### src/rtl/vec_mem_seq_if.sv
// Request, result and memory-bus signals of the vector load/store sequencer.
// The sequencer sits on the slave side; the control FSM and memory sit on the master side.
interface vec_mem_seq_if #(
    parameter int ELEM_W = 16,
    parameter int LANES  = 16,
    parameter int ADDR_W = 16
);
    logic                      start;
    logic                      is_store;
    logic [ADDR_W-1:0]         base_addr;
    logic [ADDR_W-1:0]         stride;
    logic [$clog2(LANES):0]    vl;
    logic [LANES*ELEM_W-1:0]   st_data;
    logic [LANES*ELEM_W-1:0]   ld_data;
    logic                      busy;
    logic                      done;
    logic [ADDR_W-1:0]         Addr;
    logic                      RD;
    logic                      WR;
    logic [ELEM_W-1:0]         dataOut;
    logic [ELEM_W-1:0]         DataIn;

    modport slave (
        input  start, is_store, base_addr, stride, vl, st_data, DataIn,
        output ld_data, busy, done, Addr, RD, WR, dataOut
    );

    modport master (
        output start, is_store, base_addr, stride, vl, st_data, DataIn,
        input  ld_data, busy, done, Addr, RD, WR, dataOut
    );
endinterface

### src/rtl/vec_mem_seq.sv
// Vector load/store sequencer: walks N strided addresses on the single-port memory bus,
// gathering read data into ld_data (load) or emitting latched lanes (store).
module vec_mem_seq #(
    parameter int ELEM_W = 16,
    parameter int LANES  = 16,
    parameter int ADDR_W = 16
) (
    input logic          Clk1,
    input logic          Reset,
    vec_mem_seq_if.slave bus
);
    localparam int CW = $clog2(LANES) + 1;
    localparam int KI = $clog2(LANES);

    typedef enum logic [2:0] {S_IDLE, S_LOAD, S_DRAIN, S_STORE, S_DONE} state_t;

    state_t                       state_q, state_d;
    logic [CW-1:0]                k_q, k_d;
    logic [CW-1:0]                n_q, n_d;
    logic [ADDR_W-1:0]            addr_q, addr_d;
    logic [ADDR_W-1:0]            stride_q, stride_d;
    logic [LANES-1:0][ELEM_W-1:0] st_q, st_d;
    logic [LANES-1:0][ELEM_W-1:0] ld_q, ld_d;
    logic [CW-1:0]                vl_eff;
    logic                         last;

    assign vl_eff = (bus.vl == '0 || bus.vl > CW'(LANES)) ? CW'(LANES) : bus.vl;
    assign last   = (k_q == n_q - CW'(1));

    always_comb begin
        state_d  = state_q;
        k_d      = k_q;
        n_d      = n_q;
        addr_d   = addr_q;
        stride_d = stride_q;
        st_d     = st_q;
        case (state_q)
            S_IDLE: begin
                if (bus.start) begin
                    k_d      = '0;
                    n_d      = vl_eff;
                    addr_d   = bus.base_addr;
                    stride_d = bus.stride;
                    st_d     = bus.st_data;
                    state_d  = bus.is_store ? S_STORE : S_LOAD;
                end
            end
            S_LOAD, S_STORE: begin
                // Accumulated address wraps modulo 2^ADDR_W by truncation.
                addr_d = addr_q + stride_q;
                k_d    = k_q + CW'(1);
                if (last) state_d = (state_q == S_LOAD) ? S_DRAIN : S_DONE;
            end
            S_DRAIN: state_d = S_DONE;
            S_DONE:  state_d = S_IDLE;
            default: state_d = S_IDLE;
        endcase
    end

    // Read data lags RD by one cycle, so lane k-1 is captured while lane k is issued.
    always_comb begin
        ld_d = ld_q;
        for (int i = 0; i < LANES; i++) begin
            if (state_q == S_LOAD && k_q == CW'(i + 1))
                ld_d[i] = bus.DataIn;
            if (state_q == S_DRAIN) begin
                if (CW'(i) == n_q - CW'(1))
                    ld_d[i] = bus.DataIn;
                else if (CW'(i) >= n_q)
                    ld_d[i] = '0;
            end
        end
    end

    always_ff @(posedge Clk1) begin
        if (Reset) begin
            state_q  <= S_IDLE;
            k_q      <= '0;
            n_q      <= '0;
            addr_q   <= '0;
            stride_q <= '0;
            st_q     <= '0;
            ld_q     <= '0;
        end else begin
            state_q  <= state_d;
            k_q      <= k_d;
            n_q      <= n_d;
            addr_q   <= addr_d;
            stride_q <= stride_d;
            st_q     <= st_d;
            ld_q     <= ld_d;
        end
    end

    assign bus.busy    = (state_q != S_IDLE);
    assign bus.done    = (state_q == S_DONE);
    assign bus.RD      = (state_q == S_LOAD);
    assign bus.WR      = (state_q == S_STORE);
    assign bus.Addr    = (state_q == S_LOAD || state_q == S_STORE) ? addr_q : '0;
    assign bus.dataOut = (state_q == S_STORE) ? st_q[k_q[KI-1:0]] : '0;
    assign bus.ld_data = ld_q;
endmodule

### src/flat_wrapper.sv
// flat-port wrapper written by rule: the top's interface ports become plain ports
module vec_mem_seq_flat 
#(
    parameter int ELEM_W = 16,
    parameter int LANES  = 16,
    parameter int ADDR_W = 16
)
  (Clk1, Reset, bus_start, bus_is_store, bus_base_addr, bus_stride, bus_vl, bus_st_data, bus_DataIn, bus_ld_data, bus_busy, bus_done, bus_Addr, bus_RD, bus_WR, bus_dataOut);
  vec_mem_seq_if #(.ELEM_W(ELEM_W), .LANES(LANES), .ADDR_W(ADDR_W)) bus_i ();
  input logic Clk1;
  input logic Reset;
  input wire logic [$bits(bus_i.start)-1:0] bus_start;
  input wire logic [$bits(bus_i.is_store)-1:0] bus_is_store;
  input wire logic [$bits(bus_i.base_addr)-1:0] bus_base_addr;
  input wire logic [$bits(bus_i.stride)-1:0] bus_stride;
  input wire logic [$bits(bus_i.vl)-1:0] bus_vl;
  input wire logic [$bits(bus_i.st_data)-1:0] bus_st_data;
  input wire logic [$bits(bus_i.DataIn)-1:0] bus_DataIn;
  output wire logic [$bits(bus_i.ld_data)-1:0] bus_ld_data;
  output wire logic [$bits(bus_i.busy)-1:0] bus_busy;
  output wire logic [$bits(bus_i.done)-1:0] bus_done;
  output wire logic [$bits(bus_i.Addr)-1:0] bus_Addr;
  output wire logic [$bits(bus_i.RD)-1:0] bus_RD;
  output wire logic [$bits(bus_i.WR)-1:0] bus_WR;
  output wire logic [$bits(bus_i.dataOut)-1:0] bus_dataOut;
  assign bus_i.start = bus_start;
  assign bus_i.is_store = bus_is_store;
  assign bus_i.base_addr = bus_base_addr;
  assign bus_i.stride = bus_stride;
  assign bus_i.vl = bus_vl;
  assign bus_i.st_data = bus_st_data;
  assign bus_i.DataIn = bus_DataIn;
  assign bus_ld_data = bus_i.ld_data;
  assign bus_busy = bus_i.busy;
  assign bus_done = bus_i.done;
  assign bus_Addr = bus_i.Addr;
  assign bus_RD = bus_i.RD;
  assign bus_WR = bus_i.WR;
  assign bus_dataOut = bus_i.dataOut;
  vec_mem_seq #(.ELEM_W(ELEM_W), .LANES(LANES), .ADDR_W(ADDR_W)) u_core (.Clk1(Clk1), .Reset(Reset), .bus(bus_i));
endmodule
### config.mk
export PLATFORM = ihp-sg13g2
export DESIGN_NAME = vec_mem_seq_flat
export DESIGN_NICKNAME = d
export VERILOG_FILES = /design/src/rtl/vec_mem_seq_if.sv /design/src/rtl/vec_mem_seq.sv /design/src/flat_wrapper.sv
export SDC_FILE = /design/constraint.sdc
export NUM_CORES = 1
export LEC_CHECK = 0
export BUFFER_PORTS_ARGS = -buffer_cell sg13g2_buf_2
export CAP_MARGIN = 20
export CORE_AREA = 18 18 366 369
export CTS_CLUSTER_SIZE = 4
export DETAILED_ROUTE_END_ITERATION = 10
export DIE_AREA = 0 0 384 387
export PLACE_DENSITY = 0.68
export SLEW_MARGIN = 15
export SYNTH_ARGS = -nofsm -noshare
export SYNTH_HDL_FRONTEND = slang
export SYNTH_SLANG_ARGS = --single-unit
### constraint.sdc
create_clock -name Clk1 -period 4 [get_ports Clk1]
set_input_delay 0.8 -clock Clk1 [delete_from_list [all_inputs] [get_ports Clk1]]
set_output_delay 0.8 -clock Clk1 [all_outputs]
set_load 0.02 [all_outputs]
== Word-level counts from Yosys, hierarchy flattened ==
Index checks and enable logic that the tools add are counted.
W data, S select, Z words.

* Flip-flop bits (word level): 557
* Latch bits: 0
* Memory bits (writable): 0
* ROM bits: 0
* Output and inout bits: 292
* Word-level logic and storage cells: 201
* Memories kept: 0

* $add $sub $neg: 3
* Multipliers: 0
* Div/mod/pow operators: 0
* Magnitude comparators: 18
* Equal/unequal tests: 38
* Shift-type cells: 0
* Mux-type cells: 78
* Bitwise gates (word level): 0
* Reduce and logical (&&, ||, !) cells: 27

{| class="wikitable"
|+ Operators with widths
! operator !! count
|-
| $mux W16 || 68
|-
| $bmux W16 S4 || 1
|-
| $eq A4 B5 Y1 const A || 8
|-
| $eq A5 B4 Y1 const B || 8
|-
| $ge A4 B5 Y1 const A || 8
|-
| $pmux W16 S2 || 1
|-
| $eq A3 B5 Y1 const A || 4
|-
| $eq A5 B3 Y1 const B || 4
|-
| $ge A3 B5 Y1 const A || 4
|-
| $add A16 B16 Y16 || 1
|-
| $logic_and A1 B1 Y1 || 16
|-
| $eq A2 B5 Y1 const A || 2
|-
| $eq A5 B2 Y1 const B || 2
|-
| $ge A1 B5 Y1 const A || 2
|-
| $ge A2 B5 Y1 const A || 2
|-
| $logic_not A5 Y1 || 2
|-
| $mux W5 || 2
|-
| $pmux W5 S2 || 1
|-
| $mux W3 || 3
|-
| $pmux W3 S3 || 1
|-
| $eq A3 B2 Y1 const B || 2
|-
| $reduce_and A2 Y1 || 3
|-
| $add A5 B1 Y5 const B || 1
|-
| $eq A1 B5 Y1 const A || 1
|-
| 16 further kinds || 17
|}

== Depth between registers and ports, before layout ==
Gate-level depths: netlist of the first run.

* Depth after elaboration: 6
* Gate-level depth with buffers: 14
* Gate-level depth less buffers: 8

== Worst setup path after synthesis of the first run ==
Ideal clock, no wire load.

* Path kind: reg-to-output
* Start: register u_core.k_q[0]
* End: output port bus_dataOut[13]
* Data arrival time: 1.397 ns
* Setup slack: 1.803 ns
* Cell stages (with the launch flop): 7
* Cell sequence: dfrbpq_1 > buf_1 > buf_2 > buf_1 > mux4_1 > mux4_1 > nor2b_1

* Word-level cells in the longest chain between the ends: 3

{| class="wikitable"
|+ Ends and longest elaborated chain
! element !! line !! source
|-
| start: declaration || vec_mem_seq.sv:18 || <nowiki>logic [CW-1:0] k_q, k_d;</nowiki>
|-
| start signal: assignment || vec_mem_seq.sv:86 || <nowiki>k_q <= k_d;</nowiki>
|-
| $bmux W16 S4 || vec_mem_seq.sv:100 || <nowiki>assign bus.dataOut = (state_q == S_STORE) ? st_q[k_q[KI-1:0]] : '0;</nowiki>
|-
| $mux W16 (implied by the code) || vec_mem_seq.sv:100 ||
|-
| $mux W16 || vec_mem_seq.sv:100 ||
|-
| end: declaration || flat_wrapper.sv:25 || <nowiki>output wire logic [$bits(bus_i.dataOut)-1:0] bus_dataOut;</nowiki>
|}

No other way between the ends. The select of a mux whose other input is x is not followed.

== Worst setup path in the final report of the first run ==
* Start: register u_core.k_q[0]
* End: output port bus_dataOut[1]

Same word-level chain as after synthesis.

==> reports/metrics.yaml, run 1 <==
overflow: 0
drt_wl_total_um: 140000
yosys.area.top_type: "dfrbpq_1"
gp_congestion: 0.626
wire_per_inst_um: 34.2
place_area_um2: 57300
cts_buffer_depth: 4
port_buffers: 604
setup_tns_ps: 0
pwr-share-seq_pct: 42.1
start_util_pct: 39.7
clock_latency_ps: 410
finalSetupViolCount: 0
cpMaxStageDelayCell: "buf_1"
grt_max_degree: 17
cts-root-buf: "buf_16"
final_common_cell: "nand2_1"
syn_area_per_cell_um2: 17.7
worstPathMaxFanout: 8
hold_buffers: 0
syn_area_um2: 48000
violations: "fanout limit"
clk_pin_slew_ps: 20
core.rowCount: 92
yosysUniqueCellTypes: 34
ant_nets: 0
fin_nets: 4389
nFillCells: 6456
fp.dieW_um: 384
synth_warnings: 1
drive_gt1_share_pct: 20.0
rrSetupSlack_ps: 1510
crit_buf_inv: 3
drt_iter0_drc: 1551
yosys_register_bits: 557
hold_path.class: "flip-flop to flip-flop"
fmax_ghz: 0.335
synthTopCellsByArea: "dfrbpq_1 57%, nand2_1 9.4%, mux4_1 6.3%, a21oi_1 6.3%, a22oi_1 5.7%"
synth-seq-area-share_pct: 56.8
fanout_violations: 1
synth_top_area_share_pct: 56.8
die-area_um2: 149000
grt_use_total_pct: 11.9
io_pins: 605
sw_frac_of_total_pct: 18.2
grt_setup_unrepaired: "false"
most-common-layout-cells: "621 x nand2_1, 607 x buf_2, 557 x dfrbpq_1, 557 x tiehi, 333 x a21oi_1"
critPathKind: "flip-flop to primary output"
vias: 23787
antenna_found_initial: 0
post_cts.repair.setup_buffers: 0
finClkSkew_ps: 19.5
critPathMaxStageDelay_ps: 400
worstMarginPinSlew_ps: 484
n_antenna_cell: 0
cts_resized: 0
syn-instance-count: 2718
max_cap_violations: 0
slew_headroom_pct: 80.7
numCtsBuffers: 189
cp_cell_sequence: "buf_1, buf_1, mux4_1, mux4_1, nor2b_1, buf_2"
die_h_um: 387
cts_sinks: 557
finalCritPeriodShare_pct: 74.7
cts_tree: "done"
clockPowerShare_pct: 51.0
place_hpwl_um: 112000
finalCriticalPeriod_ps: 2990
grt_first_pass_wirelength_um: 198000
critPathTopFamily: "buffers and inverters"
core_um2: 121000
dr.pass1.iters: 5
first_global_vias: 24264
areaGrowthSynthToFinish_pct: 38.3
design_area_um2: 66400
tapCellCount: 0
crit_arrival_ps: 2190
htreeDepth: 5
hold_viol_final: 0
power_switching_w: 0.00350
worstSetupStartpointType: "flip-flop"
p_leak_nw: 3890
ir_worst_vdd_mv: 9.99
worstPathRequired_ps: 3200
combPwrFrac_pct: 6.9
viasPerCell: 5.82
maxSlewViolCount: 0
drt_drc_violations_left: 0
p_int_w: 0.0157
run_status: "finished, violations left"
power_density_nw_per_um2: 290
crit_path_end_kind: "primary output"
==> layout make-up <==
type,instances,area (um2),share of cell area (%)
inverters,27,147,0.221
tie cells,557,4040,6.09
repair buffers,932,7870,11.8
multi-input cells,1812,17900,27.0
clock buffers,201,9120,13.7
clock inverters,2,12.7,0.0191
flip-flops and latches,557,27300,41.1
==> synth_stat cells <==
library cell	number
nand2_1	621
dfrbpq_1	557
a21oi_1	333
nor2_1	280
a22oi_1	253
buf_1	213
buf_2	90
mux4_1	80
o21ai_1	46
nand3_1	36
inv_1	27
and2_1	24
nor2b_1	24
buf_4	17
nor3_1	17
or2_1	13
a221oi_1	12
xnor2_1	12
nand2b_1	9
xor2_1	8
a21o_1	7
nand3b_1	7
nor4_1	6
or4_1	4
and3_1	3
nand4_1	3
nor2_2	3
nor4_2	3
or3_1	3
and4_1	2
nor3_2	2
buf_8	1
mux2_1	1
tiehi	1
==> routing by layer <==
metal   share of wire [%]  wire [um]  up-vias  track usage [%]
Metal1                  -          -    12037                -
Metal2                 50      70100    11119             28.3
Metal3                 46      64600      622             19.7
Metal4                3.6       5040        9            0.378
Metal5              0.069         96        -                0
==> sequential cells by signal, indices dropped and copies added (netlist names) <==
name and flops:
u_core.stride_q 16, u_core.addr_q 16, u_core.n_q 5, u_core.st_q 256
u_core.k_q 5, u_core.bus.ld_data 256, u_core.state_q 3
==> metrics by stage <==
stage	power (W)	util, %	hold slack (ps)	instances	worst slack [ps]
after floorplan	0.00895	-	277	3274	1800
after global placement	0.00944	47.4	285	3885	1480
after detailed placement	0.00945	47.4	288	3885	1460
after CTS	0.0192	55.0	294	4088	992
after global routing	0.0197	55.0	308	4088	911
final	0.0192	55.0	297	4088	1010
==> tightest hold or removal path, stage by stage (launching register included) <==
cell	delay, ps
dfrbpq_1	170
nand2_1	40
a21oi_1	50
==> cell families after synthesis <==
family,after synthesis,synth area share [%]
xor gates and xnor gates,20,0.605
buffers and inverters,348,5.79
other,1,0.0151
muxes,81,6.39
AOI/OAI and AO/OA,651,13.4
and+or+nand+nor,1060,16.9
DFF,557,56.8
==> power by group through the flow <==
stage               Sequential, W  Clock (W)  Combinational, W
detailed placement        0.00815          0           0.00130
CTS                       0.00810    0.00983           0.00131
finish                    0.00810    0.00980           0.00132
global placement          0.00815          0           0.00129
global route              0.00812     0.0101           0.00146
floorplan                 0.00806          0          0.000891
==> path summary, 6_finish.rpt <==
check,cells past startpoint,endpoint,start
worst min register to register,2,u_core.st_q[110]$_SDFFE_PP0P_,u_core.st_q[110]$_SDFFE_PP0P_
worst min-delay path,2,u_core.st_q[110]$_SDFFE_PP0P_,u_core.st_q[110]$_SDFFE_PP0P_
worst max register to register,11,u_core.bus.ld_data[151]$_SDFF_PP0_,u_core.k_q[1]$_SDFFE_PP0P_
worst max-delay path,6,bus_dataOut[1],u_core.k_q[0]$_SDFFE_PP0P_
No activity file was read; power rests on OpenSTA's default activity.
==> run 2: changes to the inputs <==
Settings changed: ABC_AREA set to 1, CORE_AREA 18 18 366 369 to 18 18 369 372, DIE_AREA 0 0 384 387 to 0 0 387 390, PLACE_DENSITY 0.68 to 0.7.
Clock period 4 ns to 2.4 ns, I/O delays scaled along.
==> reports/metrics.yaml, run 2 <==
synth_warnings: 1
clockPowerShare_pct: 40.2
syn_area_um2: 48800
place_area_um2: 58200
busiest_layer: "Metal2"
p_int_w: 0.0306
io_pins: 605
power_switching_w: 0.00998
max_cap_violations: 0
setup_tns_ps: 0
numCtsBuffers: 189
fmax_ghz: 0.439
sw_frac_of_total_pct: 24.6
post-synth-top-count-cell: "dfrbpq_1"
critPathKind: "flip-flop to primary output"
drt_drc_violations_left: 0
metal2_usage_pct: 28.7
metal3_usage_pct: 19.2
n_antenna_cell: 0
cts-root-buf: "buf_16"
hold_ws_ps: 244
cts_buffer_depth: 4
fanout_violations: 1
design_area_um2: 67500
fp.dieW_um: 387
worstMarginPinSlew_ps: 672
synth_top_cells_by_count: "557 x dfrbpq_1, 459 x a21oi_1, 354 x inv_1"
syn-instance-count: 3004
yosys_register_bits: 557
drt_iter0_drc: 1956
run_status: "finished, violations left"
clk_pin_slew_ps: 20
dr.pass1.iters: 5
yosysUniqueCellTypes: 33
die-area_um2: 151000
areaGrowthSynthToFinish_pct: 38.2
first_global_vias: 25948
synth-seq-area-share_pct: 55.9
finalSetupViolCount: 0
drt_wl_total_um: 143000
rrSetupSlack_ps: 300
syn_area_per_cell_um2: 16.3
grtUsagemetal4_pct: 0.644
worstPathMaxFanout: 8
cts_sinks: 557
hold_viol_final: 0
synth_flop_cell: "dfrbpq_1"
antenna_found_initial: 1
power_density_nw_per_um2: 602
core.rowCount: 93
wire_per_inst_um: 32.1
fin_nets: 4774
synth_top_area_share_pct: 55.9
gp_congestion: 0.633
p_leak_nw: 3980
most-common-layout-cells: "643 x buf_2, 557 x tiehi, 555 x dfrbpq_1, 452 x a21oi_1, 353 x inv_1"
power_w: 0.0406
grt_use_total_pct: 12.0
grt_max_degree: 17
hold_buffers: 0
place_hpwl_um: 113000
final_util_pct: 54.8
hold_path.class: "primary input to flip-flop"
ir_worst_vdd_mv: 40.2
synthTopCellsByArea: "dfrbpq_1 56%, a21oi_1 8.5%, a22oi_1 7.1%, o21ai_1 6.5%, inv_1 3.9%"
clock_latency_ps: 410
crit_arrival_ps: 1800
cts_tree: "done"
port_buffers: 604
combPwrFrac_pct: 17.9
die_h_um: 390
pwr-share-seq_pct: 42.0
drive_gt1_share_pct: 20.9
start_util_pct: 39.6
finalCriticalPeriod_ps: 2280
finClkSkew_ps: 18.1
yosys.area.top_type: "dfrbpq_1"
ant_nets: 0
htreeDepth: 5
final_common_cell: "buf_2"
violations: "fanout limit"
vias: 26287
tapCellCount: 0
crit_path_end_kind: "primary output"
slew_headroom_pct: 73.2
finalCritPeriodShare_pct: 94.9
worstSetupStartpointType: "flip-flop"
worstPathRequired_ps: 1920
grt_first_pass_wirelength_um: 205000
post_cts.repair.setup_buffers: 0
maxSlewViolCount: 0
core_um2: 123000
overflow: 0
viasPerCell: 5.88
-- run 2: worst max-delay path: stages (launching register included) --
cell	delay (ps)
dfrbpq_2	220
nor2b_1	150
buf_8	130
buf_2	130
buf_2	140
a22oi_1	110
nand2_1	110
a22oi_1	140
a21oi_1	150
buf_2	140
-- run 2: power by group through the flow --
| stage | Combinational, W | Clock [W] | Sequential [W] |
|---|---|---|---|
| finish | 0.00725 | 0.0163 | 0.0170 |
| global route | 0.00801 | 0.0168 | 0.0172 |
| CTS | 0.00710 | 0.0163 | 0.0170 |
| detailed placement | 0.00701 | 0 | 0.0171 |
| global placement | 0.00687 | 0 | 0.0171 |
| floorplan | 0.00565 | 0 | 0.0167 |
-- run 2: path summary, 6_finish.rpt --
check	startpoint	to	depth (start not counted)
min	bus_st_data[101]	u_core.st_q[101]$_SDFFE_PP0P_	3
min reg2reg	u_core.bus.ld_data[11]$_SDFF_PP0_	u_core.bus.ld_data[11]$_SDFF_PP0_	2
max reg2reg	u_core.state_q[0]$_SDFFE_PP0P_	u_core.bus.ld_data[28]$_SDFF_PP0_	13
max	u_core.k_q[1]$_SDFFE_PP0P_	bus_dataOut[3]	9
-- run 2: what timing repair did --
action / 4_1_cts / 5_1_grt
resized for setup: 20 / 18
pin swaps: 1 / 3
gates cloned: 0 / 0
endpoints found under the setup margin: 16 / 16
-- run 2: final cells by class --
type                       count  area [um2]
clock inverter                 2        12.7
inverter                     369        2050
multi-input combinational   1786       16300
timing repair buffer        1001        8680
fill                        6674       55700
sequential                   557       27300
tie                          557        4040
clock buffer                 201        9120
-- run 2: logic make-up (layout without fill, tap and decap cells) --
family | count (synthesis) | in the layout | synth area share, %
AO/OA/AOI/OAI | 1154 | 1154 | 22.8
XOR/XNOR | 18 | 18 | 0.535
buffers and inverters | 660 | 1573 | 10.9
flip-flops | 557 | 557 | 55.9
other | 1 | 557 | 0.0149
AND/OR/NAND/NOR | 614 | 614 | 9.88
-- run 2: through the flow --
stage	std cells	setup WS, ps
after floorplan	3560	758
after global placement	4270	150
after detailed placement	4270	150
after CTS	4473	-29.6
after global routing	4473	-2.45
final	4473	124
-- run 2: metal layers --
metal,routed length (um),share of wire [%],vias to the layer above
Metal5,557,0.39,-
Metal4,7610,5.3,20
Metal3,63700,44,964
Metal2,71500,50,12264
Metal1,-,-,13039
==> run 3: changes to the inputs <==
Settings changed: PLACE_DENSITY 0.7 to 0.68.
Clock period 2.4 ns to 2.3 ns, I/O delays scaled along.
==> reports/metrics.yaml, run 3 (synthesized netlist as in run 2, its figures left out) <==
fin_nets: 4800
grt_first_pass_wirelength_um: 206000
violations: "fanout limit"
worstPathRequired_ps: 1840
hold_viol_final: 0
finalCriticalPeriod_ps: 2190
grt_use_total_pct: 12.0
grt_setup_unrepaired: "true"
max_cap_violations: 0
first_global_vias: 26307
cts-root-buf: "buf_16"
most-common-layout-cells: "635 x buf_2, 557 x tiehi, 555 x dfrbpq_1, 443 x a21oi_1, 353 x inv_1"
n_antenna_cell: 0
crit_start: "u_core.k_q[1]$_SDFFE_PP0P_"
vias: 26281
p_int_w: 0.0322
io_pins: 605
numCtsBuffers: 189
fin_ws_ps: 106
antenna_found_initial: 1
tapCellCount: 0
maxSlewViolCount: 0
core_um2: 123000
drive_gt1_share_pct: 21.4
slew_headroom_pct: 73.3
final_util_pct: 55.2
htreeDepth: 5
fp.dieW_um: 387
clk_pin_slew_ps: 20
run_status: "finished, violations left"
power_switching_w: 0.0105
nFillCells: 6682
crit_arrival_ps: 1730
drt_iter0_drc: 1976
cp_cell_sequence: "nor2b_2, buf_8, buf_2, buf_2, a22oi_1, nand2_1, a22oi_1, a21oi_2, buf_8"
multi_input_area_um2: 16400
start_util_pct: 39.6
die_h_um: 390
worstSetupStartpointType: "flip-flop"
viasPerCell: 5.84
crit_path_end_kind: "primary output"
wire_per_inst_um: 32.1
grt_max_degree: 17
combPwrFrac_pct: 18.5
critPathMaxStageDelay_ps: 210
pwr-share-seq_pct: 41.6
areaGrowthSynthToFinish_pct: 39.2
drt_wl_total_um: 144000
hold_buffers: 0
fanout_violations: 1
pre_cts_slack_ps: 11.3
critPathKind: "flip-flop to primary output"
crit_buf_inv: 4
regArea_um2: 27300
sw_frac_of_total_pct: 24.6
cts_sinks: 557
overflow: 0
cpMaxStageDelayCell: "dfrbpq_2"
clock_latency_ps: 420
dr.pass1.iters: 5
ir_worst_vdd_mv: 22.1
finClkSkew_ps: 32.9
clockPowerShare_pct: 39.9
critPathTopFamily: "compound AO/OA/AOI/OAI gates"
setup_tns_ps: 0
finalSetupViolCount: 0
worstMarginPinSlew_ps: 670
die-area_um2: 151000
rr_startpoint: "u_core.n_q[0]$_SDFFE_PP0P_"
power_density_nw_per_um2: 628
ant_nets: 0
gp_congestion: 0.623
cts_tree: "done"
fmax_ghz: 0.456
drt_drc_violations_left: 0
p_leak_nw: 3950
place_hpwl_um: 115000
worstPathMaxFanout: 6
cts_buffer_depth: 4
final_common_cell: "buf_2"
power_w: 0.0427
finalCritPeriodShare_pct: 95.4
hold_path.class: "primary input to flip-flop"
worstHoldStart: "bus_st_data[37]"
core.rowCount: 93
port_buffers: 604
run 3: cell count changes in the layout (fill, tap and decap cells not counted), sizes merged:
cell and change:
buf +26
run 3: layout make-up:
| type | count | area share, % |
|---|---|---|
| Sequential cell | 557 | 40.1 |
| Multi-Input combinational cell | 1786 | 24.1 |
| Clock buffer | 201 | 13.4 |
| Timing Repair Buffer | 1027 | 13.4 |
| Tie cell | 557 | 5.94 |
| Inverter | 369 | 3.03 |
| Clock inverter | 2 | 0.0187 |
run 3: power by group through the flow:
stage / registers (W) / logic, W / clock network, W
global placement: 0.0178 / 0.00746 / 0
global route: 0.0179 / 0.00870 / 0.0175
detailed placement: 0.0178 / 0.00759 / 0
finish: 0.0178 / 0.00792 / 0.0170
CTS: 0.0177 / 0.00769 / 0.0170
floorplan: 0.0175 / 0.00589 / 0
run 3: final timing paths:
path,cells after the start,slack [ps],end
max,9,110,bus_dataOut[5]
min,3,230,u_core.st_q[37]$_SDFFE_PP0P_
max reg2reg,15,210,u_core.st_q[136]$_SDFFE_PP0P_
min reg2reg,2,300,u_core.bus.ld_data[0]$_SDFF_PP0_
run 3: timing repair:
action	4_1_cts	5_1_grt
setup endpoints to repair	16	16
setup buffers	0	6
endpoints found under the hold margin	0	0
gates resized for setup	27	41
pin swaps	3	13
run 3: per-stage QoR:
stage	hold WS, ps	cells	area, um2
after global placement	291	4289	58500
after floorplan	280	3560	52900
final	227	4499	68000
after global routing	125	4499	68000
after CTS	156	4493	67700
after detailed placement	295	4290	58500
run 3: per-layer routing:
metal / GRT usage [%] / vias up / routed length [um]
Metal1: - / 13068 / -
Metal2: 28.7 / 12244 / 72000
Metal3: 19.7 / 943 / 65200
Metal4: 0.323 / 26 / 6820
Metal5: 0.0609 / - / 378
run 3: worst register-to-register path, delay by kind of cell, from the launching register on:
family          cells  stage delay (ps)
flops               1              220
buf+inv             6              680
xor+xnor            1               80
compound gates      5              620
simple gates        3              360
